--- config.mk ---
export PLATFORM = asap7
export DESIGN_NAME = tmr_err_monitor_flat
export DESIGN_NICKNAME = d
export VERILOG_FILES = /design/src/rtl/tmr_mon_pkg.sv /design/src/rtl/tmr_err_monitor_if.sv /design/src/rtl/tmr_replica_tracker.sv /design/src/rtl/tmr_err_monitor.sv /design/src/flat_wrapper.sv
export SDC_FILE = /design/constraint.sdc
export NUM_CORES = 1
export LEC_CHECK = 0
export BUFFER_PORTS_ARGS = -buffer_cell BUFx2_ASAP7_75t_R
export CORE_UTILIZATION = 55
export CORNER = TC
export CTS_CLUSTER_SIZE = 14
export DETAILED_ROUTE_END_ITERATION = 8
export PLACE_DENSITY = 0.84
export SLEW_MARGIN = 20
export SYNTH_ARGS = -nofsm -noshare
export SYNTH_HDL_FRONTEND = slang
export SYNTH_SLANG_ARGS = --single-unit
--- constraint.sdc ---
# times in ps, capacitances in fF
create_clock -name clk_i -period 1070 [get_ports clk_i]
set_input_delay 107 -clock clk_i [delete_from_list [all_inputs] [get_ports clk_i]]
set_output_delay 107 -clock clk_i [all_outputs]
set_load 2 [all_outputs]
--- src/rtl/tmr_mon_pkg.sv ---
// tmr_mon_pkg: shared types and helpers for the TMR error monitor
package tmr_mon_pkg;
   localparam int N_REPLICA = 3;
   typedef enum logic [1:0] {RS_OK = 2'd0, RS_SUSPECT = 2'd1, RS_FAULTY = 2'd2} replica_state_e;
   typedef enum logic {EVT_FAULTY = 1'b0, EVT_UNCORR = 1'b1} evt_kind_e;
   function automatic logic two_or_more(input logic [N_REPLICA-1:0] m);
      return (m[0] & m[1]) | (m[0] & m[2]) | (m[1] & m[2]);
   endfunction
endpackage

--- src/rtl/tmr_err_monitor_if.sv ---
// tmr_err_monitor_if: valid/ready event channel towards the status consumer
interface tmr_err_monitor_if;
   import tmr_mon_pkg::*;
   logic       evt_valid;
   logic       evt_ready;
   evt_kind_e  evt_kind;
   logic [1:0] evt_replica;
   modport master(output evt_valid, evt_kind, evt_replica, input evt_ready);
   modport slave(input evt_valid, evt_kind, evt_replica, output evt_ready);
endinterface

--- src/rtl/tmr_replica_tracker.sv ---
// tmr_replica_tracker: leaky saturating error counter and OK/SUSPECT/FAULTY classifier for one replica
module tmr_replica_tracker
   import tmr_mon_pkg::*;
#(
   parameter int CNT_W  = 8,
   parameter int THRESH = 16
) (
   input  logic             clk_i,
   input  logic             rst_i,
   input  logic             err_i,
   input  logic             leak_i,
   input  logic             clear_i,
   output logic [CNT_W-1:0] cnt_o,
   output replica_state_e   state_o,
   output logic             to_faulty_o
);
   logic [CNT_W-1:0] cnt_nxt;
   replica_state_e   st_nxt;
   // an error and a leak in the same cycle cancel out
   always_comb begin
      cnt_nxt = clear_i ? '0 :
                state_o == RS_FAULTY ? cnt_o :
                (err_i && !leak_i) ? (cnt_o == '1 ? cnt_o : cnt_o + CNT_W'(1)) :
                (leak_i && !err_i && cnt_o != '0) ? cnt_o - CNT_W'(1) : cnt_o;
      st_nxt = clear_i ? RS_OK :
               state_o == RS_FAULTY ? RS_FAULTY :
               cnt_nxt >= CNT_W'(THRESH) ? RS_FAULTY :
               cnt_nxt != '0 ? RS_SUSPECT : RS_OK;
      to_faulty_o = state_o != RS_FAULTY && st_nxt == RS_FAULTY;
   end
   always_ff @(posedge clk_i) begin
      if (rst_i) begin
         cnt_o   <= '0;
         state_o <= RS_OK;
      end else begin
         cnt_o   <= cnt_nxt;
         state_o <= st_nxt;
      end
   end
endmodule

--- src/rtl/tmr_err_monitor.sv ---
// tmr_err_monitor: tracks per-replica voter mismatches, flags FAULTY replicas and
// uncorrectable votes, and reports them on a valid/ready event channel
module tmr_err_monitor
   import tmr_mon_pkg::*;
#(
   parameter int CNT_W       = 8,
   parameter int THRESH      = 16,
   parameter int LEAK_PERIOD = 1024
) (
   input  logic                              clk_i,
   input  logic                              rst_i,
   input  logic                              err_detected_1_i,
   input  logic                              err_detected_2_i,
   input  logic                              err_detected_3_i,
   input  logic                              err_corrected_i,
   input  logic                              err_detected_i,
   input  logic [N_REPLICA-1:0]              clear_i,
   output logic [N_REPLICA-1:0][1:0]         replica_state_o,
   output logic [N_REPLICA-1:0]              faulty_mask_o,
   output logic [N_REPLICA-1:0][CNT_W-1:0]   err_cnt_o,
   output logic                              uncorr_o,
   output logic                              degraded_o,
   tmr_err_monitor_if.master                 evt
);
   localparam int TW = $clog2(LEAK_PERIOD);
   logic [TW-1:0]        timer;
   logic                 leak, unc, hs, any_pend, pend_uncorr;
   logic [N_REPLICA-1:0] err, to_faulty, faulty_nxt, presented, pend_faulty, pend_eff;
   evt_kind_e            sel_kind;
   logic [1:0]           sel_rep;
   assign err  = {err_detected_3_i, err_detected_2_i, err_detected_1_i};
   assign leak = timer == TW'(LEAK_PERIOD - 1);
   assign unc  = err_detected_i && !err_corrected_i;
   assign hs   = evt.evt_valid && evt.evt_ready;
   for (genvar k = 0; k < N_REPLICA; k++) begin : g_rep
      tmr_replica_tracker #(.CNT_W(CNT_W), .THRESH(THRESH)) u_trk (
         .clk_i      (clk_i),
         .rst_i      (rst_i),
         .err_i      (err[k]),
         .leak_i     (leak),
         .clear_i    (clear_i[k]),
         .cnt_o      (err_cnt_o[k]),
         .state_o    (replica_state_o[k]),
         .to_faulty_o(to_faulty[k])
      );
      assign presented[k]  = evt.evt_valid && evt.evt_kind == EVT_FAULTY && evt.evt_replica == 2'(k);
      assign faulty_nxt[k] = !clear_i[k] && (replica_state_o[k] == RS_FAULTY || to_faulty[k]);
   end
   // a clear may drop a queued fault event, but never one already on the channel
   assign pend_eff = pend_faulty & ~(clear_i & ~presented);
   assign any_pend = pend_uncorr || |pend_eff;
   assign sel_kind = pend_uncorr ? EVT_UNCORR : EVT_FAULTY;
   assign sel_rep  = (pend_uncorr || pend_eff[0]) ? 2'd0 : pend_eff[1] ? 2'd1 : 2'd2;
   always_ff @(posedge clk_i) begin
      if (rst_i) begin
         timer           <= '0;
         pend_uncorr     <= 1'b0;
         pend_faulty     <= '0;
         uncorr_o        <= 1'b0;
         faulty_mask_o   <= '0;
         degraded_o      <= 1'b0;
         evt.evt_valid   <= 1'b0;
         evt.evt_kind    <= EVT_FAULTY;
         evt.evt_replica <= '0;
      end else begin
         timer         <= leak ? '0 : timer + TW'(1);
         uncorr_o      <= uncorr_o || unc;
         pend_uncorr   <= (pend_uncorr && !(hs && evt.evt_kind == EVT_UNCORR)) || unc;
         pend_faulty   <= (pend_eff & ~(hs ? presented : '0)) | to_faulty;
         faulty_mask_o <= faulty_nxt;
         degraded_o    <= two_or_more(faulty_nxt);
         if (hs)
            evt.evt_valid <= 1'b0;
         else if (!evt.evt_valid && any_pend) begin
            evt.evt_valid   <= 1'b1;
            evt.evt_kind    <= sel_kind;
            evt.evt_replica <= sel_rep;
         end
      end
   end
endmodule

--- src/flat_wrapper.sv ---
// flat-port wrapper written by rule: the top's interface ports become plain ports
module tmr_err_monitor_flat import tmr_mon_pkg::*;
#(
   parameter int CNT_W       = 8,
   parameter int THRESH      = 16,
   parameter int LEAK_PERIOD = 1024
)
  (clk_i, rst_i, err_detected_1_i, err_detected_2_i, err_detected_3_i, err_corrected_i, err_detected_i, clear_i, replica_state_o, faulty_mask_o, err_cnt_o, uncorr_o, degraded_o, evt_evt_valid, evt_evt_kind, evt_evt_replica, evt_evt_ready);
  tmr_err_monitor_if evt_i ();
  input  logic clk_i;
  input  logic rst_i;
  input  logic err_detected_1_i;
  input  logic err_detected_2_i;
  input  logic err_detected_3_i;
  input  logic err_corrected_i;
  input  logic err_detected_i;
  input  logic [N_REPLICA-1:0] clear_i;
  output logic [N_REPLICA-1:0][1:0] replica_state_o;
  output logic [N_REPLICA-1:0] faulty_mask_o;
  output logic [N_REPLICA-1:0][CNT_W-1:0] err_cnt_o;
  output logic uncorr_o;
  output logic degraded_o;
  output wire logic [$bits(evt_i.evt_valid)-1:0] evt_evt_valid;
  output wire logic [$bits(evt_i.evt_kind)-1:0] evt_evt_kind;
  output wire logic [$bits(evt_i.evt_replica)-1:0] evt_evt_replica;
  input wire logic [$bits(evt_i.evt_ready)-1:0] evt_evt_ready;
  assign evt_evt_valid = evt_i.evt_valid;
  assign evt_evt_kind = evt_i.evt_kind;
  assign evt_evt_replica = evt_i.evt_replica;
  assign evt_i.evt_ready = evt_evt_ready;
  tmr_err_monitor #(.CNT_W(CNT_W), .THRESH(THRESH), .LEAK_PERIOD(LEAK_PERIOD)) u_core (.clk_i(clk_i), .rst_i(rst_i), .err_detected_1_i(err_detected_1_i), .err_detected_2_i(err_detected_2_i), .err_detected_3_i(err_detected_3_i), .err_corrected_i(err_corrected_i), .err_detected_i(err_detected_i), .clear_i(clear_i), .replica_state_o(replica_state_o), .faulty_mask_o(faulty_mask_o), .err_cnt_o(err_cnt_o), .uncorr_o(uncorr_o), .degraded_o(degraded_o), .evt(evt_i));
endmodule
Word level (Yosys, flattened, before mapping)
Cells that the tools add are included.
{ "totals": {"register_bits": 53, "latchBits": 0, "mem_bits_rw": 0, "mem_bits_ro": 0, "inputBits": 11, "output_inout_bits": 39, "word_cells": 137, "mem_count": 0} }
{ "op_classes": {"addsub": 7, "mul": 0, "n_div": 0, "order_cmp": 3, "eq_ne": 15, "shifts": 0, "n_mux": 31, "bitwise": 14, "reduce_logical": 52} }
{ "ops": {"columns": ["operator", "n"], "rows": [
  ["2-to-1 mux 8 bit", 15],
  ["nonzero test 8 bit", 6],
  ["adder 8 x 1 -> 8 bit (second input constant)", 3],
  ["== test 8 bit (second input constant)", 3],
  [">= comparator 8 x 5 -> 1 bit (second input constant)", 3],
  ["logical AND 1 bit", 24],
  ["subtractor 8 x 1 -> 8 bit (second input constant)", 3],
  ["2-to-1 mux 2 bit", 11],
  ["== test 2 bit (second input constant)", 7],
  ["adder 10 x 1 -> 10 bit (second input constant)", 1],
  ["== test 10 bit (second input constant)", 1],
  ["logical NOT 1 bit", 10],
  ["AND 3 bit", 3],
  ["inverter 3 bit", 3],
  ["logical OR 1 bit", 7],
  ["inequality test 2 bit (second input constant)", 3],
  ["2-to-1 mux 1 bit", 4],
  ["OR reduction 2 bit", 2],
  ["AND 1 bit", 3],
  ["2-to-1 mux 3 bit", 1],
  ["bitwise OR 3 bit", 1],
  ["OR reduction 3 bit", 1],
  ["== test 2 x 1 -> 1 bit (second input constant)", 1],
  ["logical NOT 2 bit", 1],
  ["3 further kinds", 5]
]} }

Depth between registers and ports, before layout
Gate-level depths: netlist of the first run.
{ "logic_depth": {"ltp_word": 19, "ltp_mapped": 10, "mapped_depth_nobuf": 8} }

By module
From an unflattened synthesis of the first run, not the netlist that was laid out.
{ "hier_totals": {"hier_cells": 473, "hier_area_um2": 57.066} }
{ "by_module_without_submodules": {"columns": ["mod", "n_inst", "cells_each", "area_each_um2", "seq_area_each_um2"], "rows": [
  ["tmr_replica_tracker", 3, 119, 14.026, 2.916],
  ["tmr_err_monitor", 1, 116, 14.988, 6.707]
]} }

Worst setup path after synthesis of the first run
No wires, ideal clock.
{ "synth_timing": {"kind": "register to register", "start": "register u_core.timer[4]", "end": "register u_core.degraded_o", "setup_ps": 20.3, "t_arrival_ps": 356.3, "required_ps": 1049.7, "path_slack_ps": 693.4, "path_stages_with_launch": 11, "n_path_buf": 2, "period_less_slack_ps": 376.6, "cell_sequence": "DFFHQNx1 -> OR4x1 -> BUFx6f -> OR3x2 -> BUFx6f -> OR5x1 -> AO21x1 -> OA211x2 -> AO31x2 -> NAND2x1 -> AO32x2"} }
{ "synth_between": {"elab_chain_len": 19, "word_cells_on_any_way": 58, "cone_classes": "order compare: 3; eq/ne: 4; mux: 24; bitwise: 5; reduce/logical: 22"} }
{ "synth_lines": {"columns": ["item", "line", "source"], "rows": [
  ["start: declaration", "tmr_err_monitor.sv:26", "logic [TW-1:0] timer;"],
  ["start signal: assignment", "tmr_err_monitor.sv:66", "timer <= leak ? '0 : timer + TW'(1);"],
  ["== test 10 bit *", "tmr_err_monitor.sv:32", "assign leak = timer == TW'(LEAK_PERIOD - 1);"],
  ["branches (longest 17 deep; another with >= comparator 8 x 5 -> 1 bit)", null, null],
  ["bitwise OR 1 bit *", "tmr_mon_pkg.sv:7", "return (m[0] & m[1]) | (m[0] & m[2]) | (m[1] & m[2]);"],
  ["end signal: assignment", "tmr_err_monitor.sv:71", "degraded_o <= two_or_more(faulty_nxt);"],
  ["end: declaration", "tmr_err_monitor.sv:22", "output logic degraded_o,"]
]} }
Mark *: on every way between the ends.
A chain may end at the register's enable or synchronous reset.

Worst setup path after layout of the first run
{ "layout_timing": {"start": "register u_core.timer[0]", "end": "register u_core.g_rep[2].u_trk.state_o[0]"} }
{ "layout_between": {"elab_chain_len": 12, "word_cells_on_any_way": 15, "cone_classes": "order compare: 1; eq/ne: 1; mux: 8; reduce/logical: 5"} }
{ "layout_lines": {"columns": ["item", "line", "source"], "rows": [
  ["== test 10 bit *", "tmr_err_monitor.sv:32", null],
  ["logical AND 1 bit (2 in series)", "tmr_replica_tracker.sv:24", "(leak_i && !err_i && cnt_o != '0) ? cnt_o - CNT_W'(1) : cnt_o;"],
  ["2-to-1 mux 8 bit", "tmr_replica_tracker.sv:24", null],
  ["2-to-1 mux 8 bit *", "tmr_replica_tracker.sv:23", "(err_i && !leak_i) ? (cnt_o == '1 ? cnt_o : cnt_o + CNT_W'(1)) :"],
  ["2-to-1 mux 8 bit *", "tmr_replica_tracker.sv:22", "state_o == RS_FAULTY ? cnt_o :"],
  ["2-to-1 mux 8 bit *", "tmr_replica_tracker.sv:21", "cnt_nxt = clear_i ? '0 :"],
  ["branches (longest 2 deep; another with >= comparator 8 x 5 -> 1 bit)", null, null],
  ["2-to-1 mux 2 bit *", "tmr_replica_tracker.sv:27", "cnt_nxt >= CNT_W'(THRESH) ? RS_FAULTY :"],
  ["2-to-1 mux 2 bit *", "tmr_replica_tracker.sv:26", "state_o == RS_FAULTY ? RS_FAULTY :"],
  ["2-to-1 mux 2 bit *", "tmr_replica_tracker.sv:25", "st_nxt = clear_i ? RS_OK :"],
  ["end signal: assignment", "tmr_replica_tracker.sv:37", "state_o <= st_nxt;"],
  ["end: declaration", "tmr_replica_tracker.sv:14", "output replica_state_e state_o,"]
]} }
Marked as above.

==> impl_results.md, run 1 <==
* Clk Latency, worst-skew pair at 57 ps
* Core area at 95.53 um2
* Syn Area/Cell at 0.1186 um2
* Crit start category: register
* RePlAce Congestion at 0.5649
* Hold Crit Class: register to register
* Syn Nets at 463
* Critical path required time at 1124 ps
* Hold Buf Count CTS at 0
* Final critical-path share of the clock period at 40.45%
* Synth area leaders: DFFHQNx1, AND2x2, AND3x1
* Unrepaired setup endpoints after global routing: no
* Overflow after GRT at 0
* Mapped Cells at 452
* Achievable clock frequency at 2310 MHz
* Library cells used by synthesis at 39
* Power Total at 0.0001158 W
* Final core utilization at 59.57%
* Arrival time worst endpoint at 487 ps
* CP endpoint kind: register
* Peak VDD IR at 0.6175 mV
* Setup TNS at 0 ps
* Top-area cell type share of the netlist area at 27.20%
* Max Slew Vio Count at 0
* Clk sinks at 50
* Number of placed I/O pins at 50
* Post-CTS Setup Bufs at 0
* Slew Limit Headroom at 46.36%
* Vias post-DR at 4231
* Measured slew at the worst slew-check pin at 171.6 ps
* # setup viols final at 0
* DIE HEIGHT at 11.87 um
* Worst path buffer plus inverter count at 0
* Vias in the first global route at 3851
* Final hold vios at 0
* Top cell types by occurrence after synthesis: DFFHQNx1, INVx1, AND2x2
* Final net count at 485
* Pwr dens at 2036 nW/um2
* Root Driver: BUFx2
* Routed len/inst at 1.956 um
* Total CTS buffers at 5
* Fin Clk Skew at 6.273 ps
* Share of flip-flops with an asynchronous set or reset at 0%
* Share of cells above drive strength 1 at 29.60%
* Placed cell areas at 56.42 um2
* Yosys warns at 1
* Area of the die at 140.9 um2
* Initial Utilization at 56.11%
* Area leader, netlist: DFFHQNx1
* Number of max-cap violations at 0
* CP top delay family: simple AND/OR/NAND/NOR gates
* H-tree lvl count at 2
* First-pass GRT wire length at 1749 um
* CTS tree: built
* Initial DRC count at 113
* Inserted Diodes at 0
* Die W at 11.87 um
* Hold WS at 52.44 ps
* PostCTS Resize Cnt at 0
* Tot GR Track Use at 9.260%
* PortBufs at 49
* P_leak at 49.96 nW
* Clock Path Buffers at 2
* CP max stage cell: NOR3x1
* Main synth FF type: DFFHQNx1
* Largest net degree at the start of global routing at 30
* CP cell instances: OR4x2 -> NOR3x1 -> AND5x1 -> XNOR2x2 -> OAI22x1 -> AO221x1 -> AND3x1 -> NOR3x1
* Drt drc at 0
* Mapped cell area at 53.60 um2
* Post-Layout Inst Area at 56.91 um2
* Worst path max stage delay at 83 ps
* Drt total wl at 1066 um
* Most used cell, CP: NOR3x1
* Setup Crit Path Kind: register to register
* Sequential share of the synthesized area at 27.20%
* Drt pass-1 iters at 3
* Min Tclk post-route at 432.9 ps
* Final ANT Viol Nets at 0
* Status: finished clean
* Vias/cell at 7.763
* Cell Rows at 36
* Reg clk slew, reported paths at 41 ps
* Area grow syn2layout at 6.175%
* #FFs+latches synth at 50
* Peak fanout along the critical path at 21
* Hpwl dp at 785.9 um
-- path summary, 6_finish.rpt --
check,slack (ps),startpoint,endpoint,depth (start not counted)
worst max-delay path,637,u_core.timer[0],u_core.g_rep[2].u_trk.state_o[0],8
worst min-delay path,52,u_core.uncorr_o,u_core.uncorr_o,1
worst max register to register,637,u_core.timer[0],u_core.g_rep[2].u_trk.state_o[0],8
worst min register to register,52,u_core.uncorr_o,u_core.uncorr_o,1
-- routing by layer --
layer / wire [um] / GRT usage, %
M2: 392 / 21.77
M4: 121 / 2.123
M5: 23 / 1.747
M3: 529 / 19.19
M6: 0 / 0
M7: 0 / 0
-- kinds of logic (layout without fill, tap and decap cells) --
kind of cell	Yosys count	in the layout	share of synthesized area (%)
flip-flops	50	50	27.20
XOR/XNOR	13	13	3.917
buffers and inverters	84	105	9.385
AO/OA/AOI/OAI	113	113	25.65
AND/OR/NAND/NOR	192	192	33.84
-- worst register-to-register path: stages, from the launching register on --
cell and delay (ps):
DFFHQNx1 75, OR4x2 73, NOR3x1 85, AND5x1 62, XNOR2x2 38, OAI22x1 14
AO221x1 36, AND3x1 31, NOR3x1 17
-- registers in the layout (all words and copies together) (netlist names) --
name	count
u_core.evt.evt_replica	2
u_core.uncorr_o	1
u_core.timer	10
u_core.degraded_o	1
u_core.evt.evt_kind	1
u_core.g_rep.u_trk.cnt_o	24
u_core.g_rep.u_trk.state_o	6
u_core.pend_uncorr	1
u_core.evt.evt_valid	1
u_core.pend_faulty	3
-- cell type report --
type,count,area [um2]
fill,519,38.62
multi-input combinational,318,33.99
sequential,50,14.58
timing repair buffer,49,3.572
inverter,50,2.187
tap,72,2.100
clock buffer,6,0.4811
-- power breakdown --
group / switching (W) / total (W) / internal, W
combinational: 0.0000162 / 0.0000299 / 0.0000136
clock: 0.0000167 / 0.0000233 / 0.00000653
sequential: 0.00000412 / 0.0000627 / 0.0000586
total: 0.0000371 / 0.000116 / 0.0000787
-- through the flow --
step                setup WS [ps]  instances
detailed placement          648.7        539
finish                      637.1        545
global placement            659.1        539
CTS                         641.4        545
floorplan                   693.4        452
global route                623.2        545
-- cell usage in the layout (no fill, tap or decap), drive strengths merged, types with 9 or more instances in the layout --
master	instances
DFFHQN	50
OR3	26
AND2	31
INV	50
OR2	12
AO221	13
OA21	12
AND3	30
OR4	17
BUF	55
NAND2	23
AND4	11
AOI21	11
AO21	30
XNOR2	9
NOR2	25
OAI21	12
No activity file was read; power rests on OpenSTA's default activity.
==> run 2, diff against run 1 <==
--- a/config.mk
+++ b/config.mk
@@ -6,7 +6,7 @@
 export NUM_CORES = 1
 export LEC_CHECK = 0
 export BUFFER_PORTS_ARGS = -buffer_cell BUFx2_ASAP7_75t_R
-export CORE_UTILIZATION = 55
+export CORE_UTILIZATION = 53
 export CORNER = TC
 export CTS_CLUSTER_SIZE = 14
 export DETAILED_ROUTE_END_ITERATION = 8
==> constraint.sdc (replaced) <==
# times in ps, capacitances in fF
create_clock -name clk_i -period 348 [get_ports clk_i]
set_input_delay 34.8 -clock clk_i [delete_from_list [all_inputs] [get_ports clk_i]]
set_output_delay 34.8 -clock clk_i [all_outputs]
set_load 2 [all_outputs]
==> impl_results.md, run 2 (synthesis results as in run 1) <==
* Status: finished with violations (was finished clean)
* Violated checks: negative setup slack
* H-tree lvl count at 2 (unchanged)
* Tot GR Track Use at 10.06% (was 9.260%)
* Peak VDD IR at 2.840 mV (was 0.6175 mV)
* Largest net degree at the start of global routing at 29 (was 30)
* Vias in the first global route at 4175 (was 3851)
* Hold WS at 4.212 ps (was 52.44 ps)
* Number of max-cap violations at 0 (unchanged)
* Post-Layout Inst Area at 64.52 um2 (was 56.91 um2)
* # setup viols final at 12 (was 0)
* Clock Path Buffers at 2 (unchanged)
* Crit start category: register (unchanged)
* Drt pass-1 iters at 4 (was 3)
* Worst path max stage delay at 65 ps (was 83 ps)
* Vias/cell at 7.548 (was 7.763)
* Post-route worst setup slack at -19.08 ps (was 637.1 ps)
* Number of flip-flops under the largest register name at 24 (unchanged)
* CP max stage cell: DFFHQNx1 (was NOR3x1)
* Area taken by multi-input logic gates at 34.42 um2 (was 33.99 um2)
* Routed len/inst at 1.974 um (was 1.956 um)
* Final net count at 558 (was 485)
* Drt drc at 0 (unchanged)
* CP cell instances: OR4x2 -> BUFx6f -> BUFx12f -> OA31x2 -> OR2x2 -> AO21x1 -> OA211x2 -> AO31x2 -> NAND2x1 -> AO32x2 (was OR4x2 -> NOR3x1 -> AND5x1 -> XNOR2x2 -> OAI22x1 -> AO221x1 -> AND3x1 -> NOR3x1)
* Critical path required time at 398 ps (was 1124 ps)
* CTS tree: built (unchanged)
* Vias post-DR at 4680 (was 4231)
* Share of cells above drive strength 1 at 39.78% (was 29.60%)
* Number of placed I/O pins at 50 (unchanged)
* Non-Filler Instances at 620 (was 545)
* Cell Rows at 36 (unchanged)
* Pwr dens at 5996 nW/um2 (was 2036 nW/um2)
* Setup Crit Path Kind: register to register (unchanged)
* Measured slew at the worst slew-check pin at 158.3 ps (was 171.6 ps)
* P_leak at 64.23 nW (was 49.96 nW)
* Hpwl dp at 900.2 um (was 785.9 um)
* Hold Crit Class: input pin to register (was register to register)
* Final core utilization at 66.44% (was 59.57%)
* Most common cell after layout, fill and taps aside: BUFx3 (was BUFx2)
* Register area at 14.58 um2 (unchanged)
* Top reg by flops: u_core.g_rep.u_trk.cnt_o (unchanged)
* Final hold vios at 0 (unchanged)
* Initial DRC count at 96 (was 113)
* Placed cell areas at 61.44 um2 (was 56.42 um2)
* CP endpoint kind: register (unchanged)
* Clk Latency, worst-skew pair at 63 ps (was 57 ps)
* PortBufs at 49 (unchanged)
* Clk sinks at 50 (unchanged)
* Final ANT Viol Nets at 0 (unchanged)
* Reg clk slew, reported paths at 56 ps (was 41 ps)
* Slew Limit Headroom at 50.53% (was 46.36%)
* Max Slew Vio Count at 0 (unchanged)
* Inst Count DP at 595 (was 539)
* Arrival time worst endpoint at 417 ps (was 487 ps)
* Die W at 12.06 um (was 11.87 um)
* Final critical-path share of the clock period at 105.5% (was 40.45%)
* Most frequent cells in the layout: BUFx3, BUFx2, INVx1, DFFHQNx1 (was BUFx2, INVx1, DFFHQNx1)
* First-pass GRT wire length at 1969 um (was 1749 um)
* Area grow syn2layout at 20.38% (was 6.175%)
* Initial Utilization at 55.19% (was 56.11%)
* Unrepaired setup endpoints after global routing: yes (was no)
* Top Registers: u_core.g_rep.u_trk.cnt_o x24, u_core.timer x10, u_core.g_rep.u_trk.state_o x6 (unchanged)
* Overflow after GRT at 0 (unchanged)
* Core area at 97.10 um2 (was 95.53 um2)
* Drt total wl at 1224 um (was 1066 um)
* Reg2Reg Setup Slack at -19 ps (was 637 ps)
* Total CTS buffers at 5 (unchanged)
* Min Tclk post-route at 367.1 ps (was 432.9 ps)
* Achievable clock frequency at 2724 MHz (was 2310 MHz)
* Root Driver: BUFx2 (unchanged)
* Area of the die at 145.3 um2 (was 140.9 um2)
* Inserted Diodes at 0 (unchanged)
* Fin Clk Skew at 6.891 ps (was 6.273 ps)
* DIE HEIGHT at 12.06 um (was 11.87 um)
* Filler Cells Inserted at 500 (was 519)
* Post-place setup slack at -15.73 ps (was 648.7 ps)
* RePlAce Congestion at 0.5427 (was 0.5649)
* Peak fanout along the critical path at 8 (was 21)
[run 2: per-stage QoR]
step / TNS, ps / power [W]
2_1_floorplan: -92.23 / 0.0002770
3_3_place_gp: -16.83 / 0.0002985
3_5_place_dp: -45.02 / 0.0002999
4_1_cts: -43.08 / 0.0003844
5_1_grt: -160.9 / 0.0003976
6_report: -113.3 / 0.0003869
[run 2: critical path: cells and delay by family, from the launching register on]
kind,cells,cell delay [ps]
flip-flops,1,65
AO/OA/AOI/OAI,5,144
AND/OR/NAND/NOR,3,98
buffers and inverters,2,44
[run 2: power by group]
group	switching (W)	internal, W
Clock	0.0000668	0.0000220
Combinational	0.0000577	0.0000523
Sequential	0.00000792	0.000180
[run 2: cell type report]
| cell class | count | share of cell area (%) |
|---|---|---|
| multi-input combinational | 319 | 53.36 |
| sequential | 50 | 22.60 |
| timing repair buffer | 121 | 15.95 |
| inverter | 50 | 3.390 |
| tap | 72 | 3.254 |
| clock inverter | 3 | 0.8814 |
| clock buffer | 5 | 0.5650 |
[run 2: path summary, 6_finish.rpt]
path | from | to | cells after the start
max | u_core.timer[3] | u_core.degraded_o | 10
min | err_corrected_i | u_core.uncorr_o | 5
max reg2reg | u_core.timer[3] | u_core.degraded_o | 10
min reg2reg | u_core.uncorr_o | u_core.uncorr_o | 1
[run 2: timing repair]
item                                   in CTS  in global routing
setup endpoints to repair                  11                 12
endpoints found under the hold margin       3                  0
gates resized for setup                    12                  0
setup buffers                               8                  5
hold buffers                                3                  0
pin swaps                                  17                 13
gates cloned                                1                  0
[run 2: per-layer routing]
layer / part of all wire, % / track usage [%] / wire length, um / vias up
M1: - / - / - / 1790
M2: 34 / 22.83 / 422 / 2471
M3: 50 / 20.77 / 607 / 380
M4: 13 / 2.335 / 157 / 39
M5: 2.9 / 2.722 / 36 / 0
M6: 0 / 0 / 0 / 0
M7: 0 / 0 / 0 / -
